$ cat src/rtl/farbborg_pkg.sv
// farbborg_pkg - shared types and constants for the farbborg scan reader.
//
// Contents:
//   scan_state_t  scan FSM state encoding (WAIT2 is only reachable when
//                 FARBBORG_GAMMA_EN is defined)
//   PLANES, WORDS_PER_PLANE, LANES, BYTE_W  frame buffer geometry
//   compose_addr  builds the read address {plane, word}
package farbborg_pkg;

   localparam int PLANES          = 8;
   localparam int WORDS_PER_PLANE = 16;
   localparam int LANES           = 8;
   localparam int BYTE_W          = 8;

   localparam int PLANE_W = 3;
   localparam int WORD_W  = 4;
   localparam int ADDR_W  = PLANE_W + WORD_W;

   typedef enum logic [2:0] {
      IDLE,
      READ,
      WAIT,
      WAIT2,
      SH_HI,
      SH_LO,
      LATCH,
      SHOW
   } scan_state_t;

   function automatic logic [ADDR_W-1:0] compose_addr(input logic [PLANE_W-1:0] plane,
                                                      input logic [WORD_W-1:0]  word);
      return {plane, word};
   endfunction

endpackage

$ cat src/rtl/farbborg_lane_cmp.sv
// farbborg_lane_cmp - turns one 64-bit frame buffer word into 8 PWM bits.
//
// Ports:
//   clk, rst  clock and asynchronous active-high reset
//   load      1 in the cycle where word holds valid read data
//   word      8 brightness bytes, lane i = word[8i+7:8i]
//   pwm_cnt   global PWM counter
//   sdat      registered PWM bits, lane i on when its level exceeds pwm_cnt
//
// FARBBORG_GAMMA_EN: when defined, each byte is squared (b*b >> 8) and the
// square is registered first, so sdat updates one cycle after load.
module farbborg_lane_cmp
   import farbborg_pkg::*;
(
   input  logic                      clk,
   input  logic                      rst,
   input  logic                      load,
   input  logic [LANES*BYTE_W-1:0]   word,
   input  logic [BYTE_W-1:0]         pwm_cnt,
   output logic [LANES-1:0]          sdat
);

`ifdef FARBBORG_GAMMA_EN
   function automatic logic [BYTE_W-1:0] gamma_sq(input logic [BYTE_W-1:0] b);
      logic [2*BYTE_W-1:0] sq;
      sq = {{BYTE_W{1'b0}}, b} * {{BYTE_W{1'b0}}, b};
      return sq[2*BYTE_W-1:BYTE_W];
   endfunction

   logic [LANES-1:0][BYTE_W-1:0] g_p1;
   logic                         vld_p1;

   // stage p0 -> p1: square each lane
   always_ff @(posedge clk or posedge rst) begin
      if (rst) begin
         g_p1   <= '0;
         vld_p1 <= 1'b0;
      end else begin
         vld_p1 <= load;
         if (load) begin
            for (int i = 0; i < LANES; i++)
               g_p1[i] <= gamma_sq(word[i*BYTE_W +: BYTE_W]);
         end
      end
   end

   // stage p1 -> output: compare squared level with the PWM counter
   always_ff @(posedge clk or posedge rst) begin
      if (rst) begin
         sdat <= '0;
      end else if (vld_p1) begin
         for (int i = 0; i < LANES; i++)
            sdat[i] <= (g_p1[i] > pwm_cnt);
      end
   end
`else
   // stage p0 -> output: linear compare
   always_ff @(posedge clk or posedge rst) begin
      if (rst) begin
         sdat <= '0;
      end else if (load) begin
         for (int i = 0; i < LANES; i++)
            sdat[i] <= (word[i*BYTE_W +: BYTE_W] > pwm_cnt);
      end
   end
`endif

endmodule

$ cat src/rtl/farbborg_scan_reader.sv
// farbborg_scan_reader - read-side scan engine for the farbborg frame buffer.
//
// Walks the 128 x 64 bit buffer plane by plane, converts every byte into a
// PWM bit, shifts 16 words per plane into the LED column registers on 8
// lanes, latches, then shows the plane for DWELL cycles.
//
// Ports:
//   clk_i     system clock (also clocks the buffer read port)
//   rst_i     asynchronous active-high reset
//   enable_i  scan enable, level-sensitive, checked in IDLE and at plane end
//   addrb_o   buffer read address {plane, word}
//   dob_i     read data, valid one cycle after addrb_o
//   sdat_o    shift data, one PWM bit per lane
//   sclk_o    shift clock, rising edge samples sdat_o
//   latch_o   one-cycle latch strobe
//   oe_n_o    driver output enable, active low
//   plane_o   one-hot plane select, non-zero only while showing
//   frame_o   pulse on the first read of plane 0 with pwm_cnt = 0
//
// FARBBORG_GAMMA_EN: squared brightness compare with one extra WAIT2 cycle
// per word (5 cycles per word instead of 4).
module farbborg_scan_reader
   import farbborg_pkg::*;
#(
   parameter int DWELL   = 64,
   parameter int PWM_TOP = 254
) (
   input  logic                     clk_i,
   input  logic                     rst_i,
   input  logic                     enable_i,
   output logic [ADDR_W-1:0]        addrb_o,
   input  logic [LANES*BYTE_W-1:0]  dob_i,
   output logic [LANES-1:0]         sdat_o,
   output logic                     sclk_o,
   output logic                     latch_o,
   output logic                     oe_n_o,
   output logic [PLANES-1:0]        plane_o,
   output logic                     frame_o
);

   localparam logic [15:0]       DWELL_LAST = 16'(DWELL - 1);
   localparam logic [BYTE_W-1:0] PWM_LAST   = BYTE_W'(PWM_TOP);
   localparam logic [WORD_W-1:0] WORD_LAST  = WORD_W'(WORDS_PER_PLANE - 1);
   localparam logic [PLANE_W-1:0] PLANE_LAST = PLANE_W'(PLANES - 1);

   scan_state_t          state, state_nx;
   logic [PLANE_W-1:0]   plane, plane_nx;
   logic [WORD_W-1:0]    word, word_nx;
   logic [BYTE_W-1:0]    pwm_cnt, pwm_nx;
   logic [15:0]          dwell_cnt, dwell_nx;

   logic [ADDR_W-1:0]    addrb_nx;
   logic                 sclk_nx, latch_nx, oe_n_nx, frame_nx;
   logic [PLANES-1:0]    plane_sel_nx;

   always_ff @(posedge clk_i or posedge rst_i) begin
      if (rst_i) begin
         state     <= IDLE;
         plane     <= '0;
         word      <= '0;
         pwm_cnt   <= '0;
         dwell_cnt <= '0;
         addrb_o   <= '0;
         sclk_o    <= 1'b0;
         latch_o   <= 1'b0;
         oe_n_o    <= 1'b1;
         plane_o   <= '0;
         frame_o   <= 1'b0;
      end else begin
         state     <= state_nx;
         plane     <= plane_nx;
         word      <= word_nx;
         pwm_cnt   <= pwm_nx;
         dwell_cnt <= dwell_nx;
         addrb_o   <= addrb_nx;
         sclk_o    <= sclk_nx;
         latch_o   <= latch_nx;
         oe_n_o    <= oe_n_nx;
         plane_o   <= plane_sel_nx;
         frame_o   <= frame_nx;
      end
   end

   always_comb begin
      state_nx = state;
      plane_nx = plane;
      word_nx  = word;
      pwm_nx   = pwm_cnt;
      dwell_nx = dwell_cnt;

      case (state)
         IDLE: begin
            if (enable_i) begin
               state_nx = READ;
               plane_nx = '0;
               word_nx  = '0;
               pwm_nx   = '0;
            end
         end
         READ: state_nx = WAIT;
`ifdef FARBBORG_GAMMA_EN
         WAIT: state_nx = WAIT2;
`else
         WAIT: state_nx = SH_HI;
`endif
         WAIT2: state_nx = SH_HI;
         SH_HI: state_nx = SH_LO;
         SH_LO: begin
            if (word == WORD_LAST) begin
               state_nx = LATCH;
               word_nx  = '0;
            end else begin
               state_nx = READ;
               word_nx  = word + WORD_W'(1);
            end
         end
         LATCH: begin
            state_nx = SHOW;
            dwell_nx = '0;
         end
         SHOW: begin
            if (dwell_cnt == DWELL_LAST) begin
               dwell_nx = '0;
               plane_nx = plane + PLANE_W'(1);
               // PWM advances once every full pass over the planes
               if (plane == PLANE_LAST)
                  pwm_nx = (pwm_cnt == PWM_LAST) ? '0 : pwm_cnt + BYTE_W'(1);
               state_nx = enable_i ? READ : IDLE;
            end else begin
               dwell_nx = dwell_cnt + 16'd1;
            end
         end
         default: state_nx = IDLE;
      endcase

      // Outputs are registered from the next state so they line up with it.
      addrb_nx     = (state_nx == READ) ? compose_addr(plane_nx, word_nx) : addrb_o;
      sclk_nx      = (state_nx == SH_HI);
      latch_nx     = (state_nx == LATCH);
      oe_n_nx      = (state_nx != SHOW);
      plane_sel_nx = (state_nx == SHOW) ? (PLANES'(1) << plane_nx) : '0;
      // A READ not coming from SH_LO is always the first word of a plane.
      frame_nx     = (state_nx == READ) && (state != SH_LO) &&
                     (plane_nx == '0) && (pwm_nx == '0);
   end

   farbborg_lane_cmp u_lane_cmp (
      .clk     (clk_i),
      .rst     (rst_i),
      .load    (state == WAIT),
      .word    (dob_i),
      .pwm_cnt (pwm_cnt),
      .sdat    (sdat_o)
   );

endmodule

$ cat config.mk
export PLATFORM = ihp-sg13g2
export DESIGN_NAME = farbborg_scan_reader
export DESIGN_NICKNAME = d
export VERILOG_FILES = /design/src/rtl/farbborg_pkg.sv /design/src/rtl/farbborg_lane_cmp.sv /design/src/rtl/farbborg_scan_reader.sv
export SDC_FILE = /design/constraint.sdc
export NUM_CORES = 1
export LEC_CHECK = 0
export BUFFER_PORTS_ARGS = -buffer_cell sg13g2_buf_2
export CAP_MARGIN = 20
export CORE_UTILIZATION = 45
export CTS_BUF_LIST = sg13g2_buf_4 sg13g2_buf_8
export CTS_CLUSTER_SIZE = 5
export DETAILED_ROUTE_END_ITERATION = 8
export PLACE_DENSITY = 0.73
export SYNTH_ARGS = -nofsm -noshare
export SYNTH_HDL_FRONTEND = slang
export SYNTH_HIERARCHICAL = 1
export SYNTH_SLANG_ARGS = --single-unit
$ cat constraint.sdc
create_clock -name clk_i -period 3.3 [get_ports clk_i]
set_input_delay 0.165 -clock clk_i [delete_from_list [all_inputs] [get_ports clk_i]]
set_output_delay 0.165 -clock clk_i [all_outputs]
set_load 0.05 [all_outputs]
# Word-level counts from Yosys, hierarchy flattened
# Index checks and enable logic that the tools add are counted.
[totals]
register_bits = 61
in_bits = 67
output_inout_bits = 27
wordCells = 69
[classes]
n_addsub = 4
magnitude_cmp = 8
n_eq_ne = 17
n_shift = 1
n_mux = 19
n_reduce_logical = 8
[ops]
columns = ["operator", "count"]
rows = [
  ["$gt 8x8->1", 8],
  ["$mux 8", 5],
  ["$pmux 16 s2", 1],
  ["$eq 3x3->1 const B", 8],
  ["$pmux 3 s7", 1],
  ["$add 16x1->16 const B", 1],
  ["$eq 16x6->1 const B", 1],
  ["$mux 16", 1],
  ["$pmux 8 s2", 1],
  ["$mux 3", 5],
  ["$add 8x1->8 const B", 1],
  ["$eq 8x8->1 const B", 1],
  ["$logic_not 8->1", 1],
  ["$mux 4", 2],
  ["$pmux 4 s2", 1],
  ["$shl 1x3->8 const A", 1],
  ["$eq 3x1->1 const B", 2],
  ["$eq 3x2->1 const B", 2],
  ["$logic_not 3->1", 2],
  ["$ne 3x3->1 const B", 2],
  ["$pmux 3 s2", 1],
  ["$add 4x1->4 const B", 1],
  ["$eq 4x4->1 const B", 1],
  ["$add 3x1->3 const B", 1],
  ["4 further kinds", 6],
]

# Logic depth before layout (Yosys ltp)
# Gate-level depths: netlist (run 1).
[logic_depth]
word_depth = 7
mapped_depth = 9
mapped_depth_nobuf = 6

# Modules after synthesis
# Netlist (run 1), hierarchy kept.
[modules_own_cells]
columns = ["module", "n_inst", "cells_each", "area_per_inst_um2", "seq_area_each_um2"]
rows = [
  ["farbborg_scan_reader", 1, 304, 5047.6, 2596.4],
  ["farbborg_lane_cmp", 1, 220, 2526.9, 391.9],
]

# Worst setup path after synthesis (run 1)
# Ideal clock, no wire load.
[synth_timing]
kind = "register to register"
start = "register pwm_cnt[2]"
end = "register frame_o"
setup_time_ps = 140
arrival_ps = 1345
t_required_ps = 3160
path_slack_ps = 1816
stages_incl_launch_ff = 7
n_path_buf = 0
period_less_slack_ps = 1484
cell_sequence = "dfrbpq_1 -> nand4_1 -> nor4_2 -> nor4_1 -> a221oi_1 -> nand4_1 -> nor4_1"
[synth_between]
elab_chain_len = 7
word_cells_on_any_way = 9
classes_between = "add/sub (1); eq/ne (1); mux (5); reduce/logical (2)"
[synth_rtl]
columns = ["element", "line_no", "text"]
rows = [
  ["start, declared", "farbborg_scan_reader.sv:49", "logic [BYTE_W-1:0] pwm_cnt, pwm_nx;"],
  ["start signal, assigned", "farbborg_scan_reader.sv:73", "pwm_cnt <= pwm_nx;"],
  ["$add 8x1->8 / $eq 8x8->1 (equally long branches)", "farbborg_scan_reader.sv:127", "pwm_nx = (pwm_cnt == PWM_LAST) ? '0 : pwm_cnt + BYTE_W'(1);"],
  ["$mux 8", "farbborg_scan_reader.sv:127", ""],
  ["$mux 8", "farbborg_scan_reader.sv:126", "if (plane == PLANE_LAST)"],
  ["$mux 8", "farbborg_scan_reader.sv:122", "if (dwell_cnt == DWELL_LAST) begin"],
  ["$pmux 8 s2 *", "farbborg_scan_reader.sv:91", "case (state)"],
  ["$logic_not 8->1 *", "farbborg_scan_reader.sv:144", "(plane_nx == '0) && (pwm_nx == '0);"],
  ["$logic_and 1x1->1 *", "farbborg_scan_reader.sv:144", ""],
  ["net frame_nx", "farbborg_scan_reader.sv:53", "logic sclk_nx, latch_nx, oe_n_nx, frame_nx;"],
  ["end signal, assigned", "farbborg_scan_reader.sv:80", "frame_o <= frame_nx;"],
  ["end, declared", "farbborg_scan_reader.sv:38", "output logic frame_o"],
]
# The timed path passes the listed nets; every way through them passes the cells marked *.
# A chain may end at the register's enable or synchronous reset.

# Final worst setup path (run 1)
[layout_timing]
start = "register state[0]"
end = "register addrb_o[6]"
[layout_between]
word_cells_on_any_way = 14
classes_between = "eq/ne (8); mux (4); reduce/logical (2)"
[layout_rtl]
columns = ["element", "line_no", "text"]
rows = [
  ["start, declared", "farbborg_scan_reader.sv:46", "scan_state_t state, state_nx;"],
  ["start signal, assigned", "farbborg_scan_reader.sv:70", "state <= state_nx;"],
  ["$eq 3x3->1 / $logic_not 3->1 (equally long branches)", "farbborg_scan_reader.sv:91", ""],
  ["$pmux 3 s2 *", "farbborg_scan_reader.sv:91", ""],
  ["net plane_nx[2]", "farbborg_scan_reader.sv:47", "logic [PLANE_W-1:0] plane, plane_nx;"],
  ["end signal, assigned", "farbborg_scan_reader.sv:75", "addrb_o <= addrb_nx;"],
  ["end, declared", "farbborg_scan_reader.sv:31", "output logic [ADDR_W-1:0] addrb_o,"],
]
# Marked as above.

==> results of run 1 <==
state kept, by name (all words and copies together) (netlist names):
signal           cells
plane_o              8
plane                3
addrb_o              7
sclk_o               1
pwm_cnt              8
latch_o              1
frame_o              1
oe_n_o               1
u_lane_cmp/sdat      8
word                 4
state                3
dwell_cnt           16
final cells by class:
cell class / count / area, um2 / area share
repair buffers: 130 / 1110 / 0.128
clock buffers: 17 / 392 / 0.0450
flip-flops and latches: 61 / 2990 / 0.343
inverters: 43 / 234 / 0.0269
multi-input cells: 395 / 3960 / 0.455
clock inverters: 3 / 16.3 / 0.00188
report_power, final:
part           total, uW  internal, uW  switching, uW
sequential          1220          1160           58.4
combinational        592           215            377
clock                582           367            214
synthesized netlist by cell type, drive strengths merged:
master / number / share of area
and2: 14 / 0.017
nand2: 41 / 0.039
nor3: 14 / 0.017
nand3: 31 / 0.037
nor2b: 20 / 0.024
a221oi: 14 / 0.027
o21ai: 68 / 0.081
a22oi: 16 / 0.023
or3: 1 / 0.0017
xnor2: 7 / 0.013
and3: 3 / 0.0050
a21o: 7 / 0.012
and4: 3 / 0.0060
nand2b: 28 / 0.034
nor4: 12 / 0.020
nand3b: 6 / 0.010
mux2: 14 / 0.034
xor2: 10 / 0.019
dfrbpq: 61 / 0.39
or4: 5 / 0.0096
buf: 25 / 0.052
a21oi: 28 / 0.034
inv: 43 / 0.031
nor2: 33 / 0.032
or2: 6 / 0.0074
nand4: 14 / 0.020
kinds of logic (layout without fill, tap and decap cells):
| family | Yosys count | in the layout | synth area share |
|---|---|---|---|
| buffers and inverters | 68 | 193 | 0.0831 |
| AOI/OAI and AO/OA | 133 | 133 | 0.177 |
| xor gates and xnor gates | 17 | 17 | 0.0326 |
| muxes | 14 | 14 | 0.0335 |
| and+or+nand+nor | 231 | 231 | 0.279 |
| DFF | 61 | 61 | 0.395 |
per-layer routing:
metal | global-route usage | share of wire | vias up
Metal2 | 0.209 | 0.53 | 1876
Metal3 | 0.121 | 0.42 | 126
Metal5 | 0 | 0 | -
Metal1 | - | - | 2143
Metal4 | 0.00623 | 0.052 | 0
per-stage QoR:
stage	instances	power [uW]	hold slack [ns]	worst slack, ns	cell area [um2]
after floorplan	524	1680	0.276	1.82	7580
after global placement	629	1800	0.296	1.64	8290
after detailed placement	629	1820	0.297	1.55	8290
after CTS	649	2410	0.0333	1.54	8700
after global routing	649	2500	0.0534	1.31	8700
final	649	2390	0.0489	1.51	8700
how the worst max path moves through the flow:
| stage | startpoint | endpoint | slack (ns) | cells after the start |
|---|---|---|---|---|
| 2_1_floorplan | pwm_cnt[2] | frame_o | 1.82 | 6 |
| 3_3_place_gp | pwm_cnt[2] | frame_o | 1.64 | 6 |
| 3_5_place_dp | state[0] | addrb_o[6] | 1.55 | 8 |
| 4_1_cts | state[0] | addrb_o[6] | 1.54 | 8 |
| 5_1_grt | state[0] | addrb_o[6] | 1.31 | 8 |
| 6_report | state[0] | addrb_o[6] | 1.51 | 8 |
worst max-delay path: stages, from the launching register on:
cell,delay [ns]
dfrbpq_1,0.21
buf_1,0.15
and3_1,0.21
nand4_1,0.20
nor2_1,0.30
buf_1,0.20
nand4_1,0.17
o21ai_1,0.09
mux2_1,0.13
==> results.py, run 1 <==
metrics = {
    "critical_path": {
        "startpoint_type": "register",
        "rr_endpoint": "addrb_o[6]",
        "reg2reg_slack_ns": 1.51,
        "end_kind": "register",
        "crit-reg2reg-launch": "state[0]",
        "crit_arrival_ns": 2.00,
        "critPathKind": "reg2reg",
        "reg2reg_depth": 8,
        "path_max_fanout": 7,
        "cp.required_ns": 3.51,
    },
    "clock_network": {
        "cts_tree": "done",
        "cts_made_buffers": 17,
        "hold_buffers": 0,
        "htreeDepth": 4,
        "clockRootBuffer": "buf_4",
        "cts_sinks": 61,
        "clk_path_buf_depth": 2,
        "cts.repair.resized": 0,
        "clk_latency_ns": 0.33,
        "clk_pin_slew_ns": 0.03,
        "cts_setup_buffers": 0,
    },
    "timing": {
        "finalHoldViolCount": 0,
        "max_freq_mhz": 560,
        "drv_fanout": 1,
        "max-slew-margin-rel": 0.718,
        "fin_tns_setup_ns": 0,
        "final-max-slew-violation-count": 0,
        "period_minus_slack_ns": 1.79,
        "fin_skew_ns": 0.00802,
        "grt_setup_unrepaired": "false",
        "finalSetupViolations": 0,
        "worst_pin_slew_ns": 0.706,
        "layout_worst_path_cycle_share": 0.541,
    },
    "logic_synthesis": {
        "ys_seq_area_frac": 0.395,
        "synth_cell_types": 34,
        "synth_area_per_cell_um2": 14.5,
        "synth_area_mm2": 0.00758,
        "synth_cells": 524,
        "synth-seq-cells": 61,
        "syn-num-nets": 591,
        "yosysWarnings": 4,
    },
    "run_status": {
        "violations": "fanout limit",
        "outcome": "complete, but fails checks",
    },
    "grt": {
        "grt_pass1_wl_um": 25600,
        "antenna_found_initial": 0,
        "grt_overflow": 0,
        "grt_max_degree": 17,
        "grt_pass1_vias": 4086,
        "grt_usage": 0.0816,
    },
    "route": {
        "post_drt_via_cell_ratio": 6.39,
        "firstDrtPassIters": 4,
        "routed_wl_um": 16200,
        "vias": 4145,
        "drtIter0Drc": 252,
        "drc_errors": 0,
        "wire_per_inst_um": 24.9,
        "wl_metal3_um": 6760,
        "metal4_length_um": 842,
        "ant_nets": 0,
        "metal2_length_um": 8570,
    },
    "die": {
        "die_h_um": 165,
        "coreArea_mm2": 0.0161,
        "die_area_mm2": 0.0271,
        "die_w_um": 165,
        "ios": 94,
        "nWellTaps": 0,
        "start_util": 0.470,
        "rows": 33,
    },
    "hold_path": {
        "hold_end": "u_lane_cmp/sdat[6]",
        "min_path_type": "in2reg",
        "hp-start": "dob_i[55]",
        "hold_depth": 3,
    },
    "pwr": {
        "leakagePower_uw": 0.502,
        "p_per_area_mw_per_mm2": 275,
        "ir_drop_mv": 2.78,
    },
    "cells_and_area": {
        "layout_common_cells": "93 x buf_2, 68 x o21ai_1, 61 x dfrbpq_1",
        "fillers": 937,
        "final_core_utilization": 0.540,
        "syn_to_final_growth_pct": 14.9,
        "drive_gt1_frac": 0.177,
        "nets": 715,
        "n_antenna_cell": 0,
        "final_common_cell": "buf_2",
    },
    "placement": {
        "place_hpwl_um": 12900,
        "gp_congestion": 0.480,
        "portBuffers": 93,
    },
    "flow_run": {
        "cap_violations": 0,
    },
}
Power figures use the tool's default switching activity.
==> run 2: changes to the inputs <==
- PLACE_DENSITY: 0.73 -> 0.75
- clock period: 3.3 -> 1.6 ns (I/O delays scaled with it)
==> run 2 against run 1 <==
  * The flow still finishes with violations (fanout limit)
  * Power up 110%
  * First-iteration DRC count is 11% higher
  * Register-to-register slack got worse by 1.4 ns
  * Wire length increased by 1.1%
  * Combinational power grew 110%
  * Clock-buffer cell count unchanged
  * Clock power increased by 100%
  * Largest cell class unchanged
  * Largest power group unchanged
==> results.py, run 2 (synthesized netlist as in run 1, its figures left out) <==
metrics = {
    "clock_network": {
        "htreeDepth": 4,
        "clk_path_buf_depth": 2,
        "clk_latency_ns": 0.34,
        "clk_pin_slew_ns": 0.03,
        "cts_sinks": 61,
        "clockRootBuffer": "buf_4",
        "cts_tree": "done",
        "cts_made_buffers": 17,
    },
    "critical_path": {
        "cpMostUsedCell": "nand4_1",
        "startpoint_type": "register",
        "end_kind": "register",
        "critPathMaxStageDelay_ns": 0.24,
        "rr_endpoint": "frame_o",
        "critical_path_buf_inv_count": 0,
        "critical-path-top-delay-family": "simple AND/OR/NAND/NOR gates",
        "reg2reg_slack_ns": 0.10,
        "cp_cell_sequence": "nand4_1 -> or2_2 -> nor3_1 -> mux2_1 -> nand4_1 -> nor4_1",
        "path_max_fanout": 7,
        "cp.required_ns": 1.79,
        "critPathKind": "reg2reg",
        "crit_arrival_ns": 1.69,
        "crit_path_top_delay_cell": "dfrbpq_1",
        "crit-reg2reg-launch": "dwell_cnt[1]",
        "reg2reg_depth": 6,
    },
    "timing": {
        "finalSetupViolations": 0,
        "grt_setup_unrepaired": "false",
        "fin_skew_ns": 0.00806,
        "period_minus_slack_ns": 1.50,
        "holdWs_ns": 0.0246,
        "drv_fanout": 1,
        "layout_worst_path_cycle_share": 0.936,
        "max_freq_mhz": 668,
        "worst_pin_slew_ns": 0.419,
        "finalWorstSetupSlack_ns": 0.103,
        "finalHoldViolCount": 0,
        "max-slew-margin-rel": 0.833,
        "fin_tns_setup_ns": 0,
        "final-max-slew-violation-count": 0,
    },
    "cells_and_area": {
        "layout_common_cells": "98 x buf_2, 68 x o21ai_1, 61 x dfrbpq_1",
        "largest_reg_flops": 16,
        "drive_gt1_frac": 0.188,
        "nets": 738,
        "n_antenna_cell": 0,
        "final_common_cell": "buf_2",
        "top_register": "dwell_cnt",
        "syn_to_final_growth_pct": 18.5,
    },
    "hold_path": {
        "hp-start": "dob_i[62]",
        "hold_depth": 3,
        "hold_end": "u_lane_cmp/sdat[7]",
        "min_path_type": "in2reg",
    },
    "placement": {
        "pre_cts_slack_ns": 0.0504,
        "portBuffers": 93,
        "place_hpwl_um": 13100,
        "gp_congestion": 0.509,
    },
    "pwr": {
        "design_power_total_uw": 4960,
        "leakagePower_uw": 0.492,
        "ir_drop_mv": 6.08,
        "p_per_area_mw_per_mm2": 553,
    },
    "route": {
        "ant_nets": 0,
        "drtIter0Drc": 280,
        "vias": 4316,
        "firstDrtPassIters": 5,
        "wire_per_inst_um": 24.3,
        "post_drt_via_cell_ratio": 6.42,
        "routed_wl_um": 16400,
        "drc_errors": 0,
    },
    "grt": {
        "antenna_found_initial": 0,
        "grt_pass1_vias": 4096,
        "grt_pass1_wl_um": 25300,
        "grt_overflow": 0,
        "grt_max_degree": 17,
        "grt_usage": 0.0813,
    },
    "flow_run": {
        "cap_violations": 0,
    },
    "die": {
        "die_area_mm2": 0.0271,
        "nWellTaps": 0,
        "die_h_um": 165,
        "coreArea_mm2": 0.0161,
        "ios": 94,
        "rows": 33,
        "die_w_um": 165,
        "start_util": 0.470,
    },
    "run_status": {
        "outcome": "complete, but fails checks",
        "violations": "fanout limit",
    },
}
run 2: worst max path at each step:
stage                  startpoint  endpoint  cells past startpoint
floorplan              pwm_cnt[2]   frame_o                      6
global placement    dwell_cnt[10]   frame_o                      6
detailed placement     pwm_cnt[2]   frame_o                      6
CTS                    pwm_cnt[2]   frame_o                      6
global route           pwm_cnt[1]   frame_o                      7
finish               dwell_cnt[1]   frame_o                      6
run 2: power by group:
group	switching, uW	total, uW	internal (uW)
Combinational	791	1260	465
Clock	432	1190	758
Sequential	117	2510	2400
run 2: area by class of cell:
class                      count  area [um2]
inverter                      43         234
multi-input combinational    395        3990
clock buffer                  17         392
timing repair buffer         153        1360
clock inverter                 3        16.3
fill                         920        7130
sequential                    61        2990
run 2: timing repair:
item | 4_1_cts | 5_1_grt
setup buffers | 0 | 3
gates resized for setup | 0 | 5
hold buffers | 3 | 3
endpoints found under the setup margin | 0 | 14
hold endpoints to repair | 3 | 3
run 2: stage by stage:
| stage | cells | utilization | area [um2] |
|---|---|---|---|
| after global placement | 643 | 0.523 | 8420 |
| after detailed placement | 643 | 0.523 | 8420 |
| after CTS | 666 | 0.551 | 8870 |
| after floorplan | 524 | - | 7580 |
| final | 672 | 0.557 | 8980 |
| after global routing | 672 | 0.557 | 8980 |
run 2: routing by layer:
| layer | up-vias | wire length [um] | share of wire | GRT usage |
|---|---|---|---|---|
| Metal5 | - | 6 | 0.00037 | 0 |
| Metal4 | 2 | 880 | 0.054 | 0.00152 |
| Metal1 | 2190 | - | - | - |
| Metal3 | 178 | 6740 | 0.41 | 0.116 |
| Metal2 | 1946 | 8720 | 0.53 | 0.219 |
run 2: worst reg2reg max path: cells and delay by family (launching register included):
family | cells | stage delay (ns)
and+or+nand+nor | 5 | 0.95
DFF | 1 | 0.24
muxes | 1 | 0.16
==> run 3: changes to the inputs <==
- PLACE_DENSITY: 0.75 -> 0.8
==> run 3 against run 2 <==
  * The flow still finishes with violations (fanout limit)
  * Cell area about the same
  * Global-route usage about the same
  * First-iteration DRC count decreased by 2.1%
  * Clock skew decreased by 0.0021 ns
  * Power increased by 0.34%
  * Via count decreased by 0.30%
  * Sequential share of layout area about the same
  * Sequential power about the same
  * Largest power group unchanged
==> results.py, run 3 (synthesized netlist as in run 1, its figures left out) <==
metrics = {
    "timing": {
        "finalSetupViolations": 0,
        "layout_worst_path_cycle_share": 0.957,
        "fin_skew_ns": 0.00600,
        "max-slew-margin-rel": 0.871,
        "final-max-slew-violation-count": 0,
        "max_freq_mhz": 653,
        "finalHoldViolCount": 0,
        "drv_fanout": 1,
        "worst_pin_slew_ns": 0.322,
        "period_minus_slack_ns": 1.53,
    },
    "placement": {
        "place_hpwl_um": 13000,
        "numPlacedInstances": 643,
        "gp_congestion": 0.485,
        "portBuffers": 93,
    },
    "critical_path": {
        "reg2reg_slack_ns": 0.07,
        "critical-path-top-delay-family": "simple AND/OR/NAND/NOR gates",
        "crit-reg2reg-launch": "pwm_cnt[2]",
        "crit_path_top_delay_cell": "dfrbpq_1",
        "cp.required_ns": 1.79,
        "reg2reg_depth": 7,
        "path_max_fanout": 6,
        "cp_cell_sequence": "nand4_1 -> nor4_2 -> buf_2 -> nor4_1 -> a221oi_1 -> nand4_1 -> nor4_1",
        "critPathKind": "reg2reg",
        "critical_path_buf_inv_count": 1,
        "rr_endpoint": "frame_o",
        "critPathMaxStageDelay_ns": 0.23,
        "startpoint_type": "register",
        "end_kind": "register",
        "crit_arrival_ns": 1.72,
    },
    "die": {
        "nWellTaps": 0,
        "ios": 94,
        "rows": 33,
        "die_h_um": 165,
        "die_w_um": 165,
        "die_area_mm2": 0.0271,
        "start_util": 0.470,
        "coreArea_mm2": 0.0161,
    },
    "cells_and_area": {
        "nets": 739,
        "n_antenna_cell": 0,
        "drive_gt1_frac": 0.189,
        "instances_no_fill": 673,
        "syn_to_final_growth_pct": 18.6,
        "fillers": 896,
        "layout_common_cells": "99 x buf_2, 68 x o21ai_1, 61 x dfrbpq_1",
        "largest_reg_flops": 16,
        "top_register": "dwell_cnt",
        "final_common_cell": "buf_2",
    },
    "pwr": {
        "clockPowerShare": 0.241,
        "ir_drop_mv": 7.60,
        "pwr-share-seq": 0.506,
        "leakagePower_uw": 0.495,
        "switchingPower_uw": 1350,
        "intPower_uw": 3620,
        "design_power_total_uw": 4980,
        "p_per_area_mw_per_mm2": 554,
        "combPwrFrac": 0.254,
        "switching_share": 0.272,
    },
    "grt": {
        "grt_max_degree": 17,
        "antenna_found_initial": 0,
        "grt_overflow": 0,
        "grt_pass1_vias": 4186,
        "grt_pass1_wl_um": 25400,
        "grt_usage": 0.0809,
    },
    "route": {
        "vias": 4303,
        "drc_errors": 0,
        "drtIter0Drc": 274,
        "ant_nets": 0,
        "routed_wl_um": 16500,
        "post_drt_via_cell_ratio": 6.39,
        "wire_per_inst_um": 24.5,
        "firstDrtPassIters": 4,
    },
    "clock_network": {
        "cts_sinks": 61,
        "clockRootBuffer": "buf_4",
        "cts_tree": "done",
        "htreeDepth": 4,
        "clk_pin_slew_ns": 0.03,
        "clk_path_buf_depth": 2,
        "clk_latency_ns": 0.33,
        "cts_made_buffers": 17,
    },
    "run_status": {
        "outcome": "complete, but fails checks",
        "violations": "fanout limit",
    },
    "flow_run": {
        "cap_violations": 0,
    },
    "hold_path": {
        "hp-start": "dob_i[47]",
        "hold_end": "u_lane_cmp/sdat[5]",
        "hold_depth": 4,
        "min_path_type": "in2reg",
    },
}
[run 3: changes by cell type in the layout (fill, tap and decap cells not counted)]
cell and change:
buf_8 +2, buf_2 +1, buf_1 +1, dlygate4sd3_1 -3, nor2_1 +2, nor2_2 -2
[run 3: metrics by stage]
stage	hold WS [ns]	util	instance area (um2)	worst slack (ns)	TNS, ns
after floorplan	0.192	-	7580	0.116	0
after global placement	0.288	0.524	8450	0.0965	0
after detailed placement	0.288	0.524	8450	0.0352	0
after CTS	0.00846	0.553	8900	0.0287	0
after global routing	0.00615	0.558	8980	-0.0331	-0.0331
final	0.0232	0.558	8980	0.0688	0
[run 3: how the worst max path moves through the flow]
stage / startpoint / endpoint / slack [ns] / depth (start not counted)
after floorplan: pwm_cnt[2] / frame_o / 0.12 / 6
after global placement: dwell_cnt[10] / frame_o / 0.1 / 6
after detailed placement: dwell_cnt[10] / plane_o[5] / 0.04 / 7
after CTS: dwell_cnt[10] / plane_o[5] / 0.03 / 7
after global routing: plane[2] / frame_o / -0.03 / 7
final: pwm_cnt[2] / frame_o / 0.07 / 7
[run 3: power groups by stage]
stage               registers, uW  logic, uW  clock network (uW)
floorplan                    2730        735                   0
global placement             2530       1220                   0
detailed placement           2530       1250                   0
CTS                          2520       1260                1220
global route                 2540       1380                1280
finish                       2520       1260                1200
[run 3: worst min-delay path, stage by stage]
cell and delay (ns):
buf_2 0.06, nand3b_1 0.10, o21ai_1 0.05, nor2_1 0.03
[run 3: area by class of cell]
class	instances	area, um2	area share
inverters	43	234	0.0261
clock inverters	3	16.3	0.00182
repair buffers	154	1370	0.153
multi-input cells	395	3980	0.443
flip-flops and latches	61	2990	0.333
clock buffers	17	392	0.0436
[run 3: repair_timing]
action | CTS | global route
endpoints found under the setup margin | 0 | 14
setup buffers | 0 | 7
endpoints found under the hold margin | 3 | 0
resized for setup | 0 | 4
hold buffers | 3 | 0
[run 3: routing by layer]
metal | GRT usage | share of wire | wire (um)
Metal2 | 0.211 | 0.54 | 8920
Metal3 | 0.121 | 0.42 | 6950
Metal4 | 0.000842 | 0.036 | 587
Metal5 | 0 | 0.0021 | 34
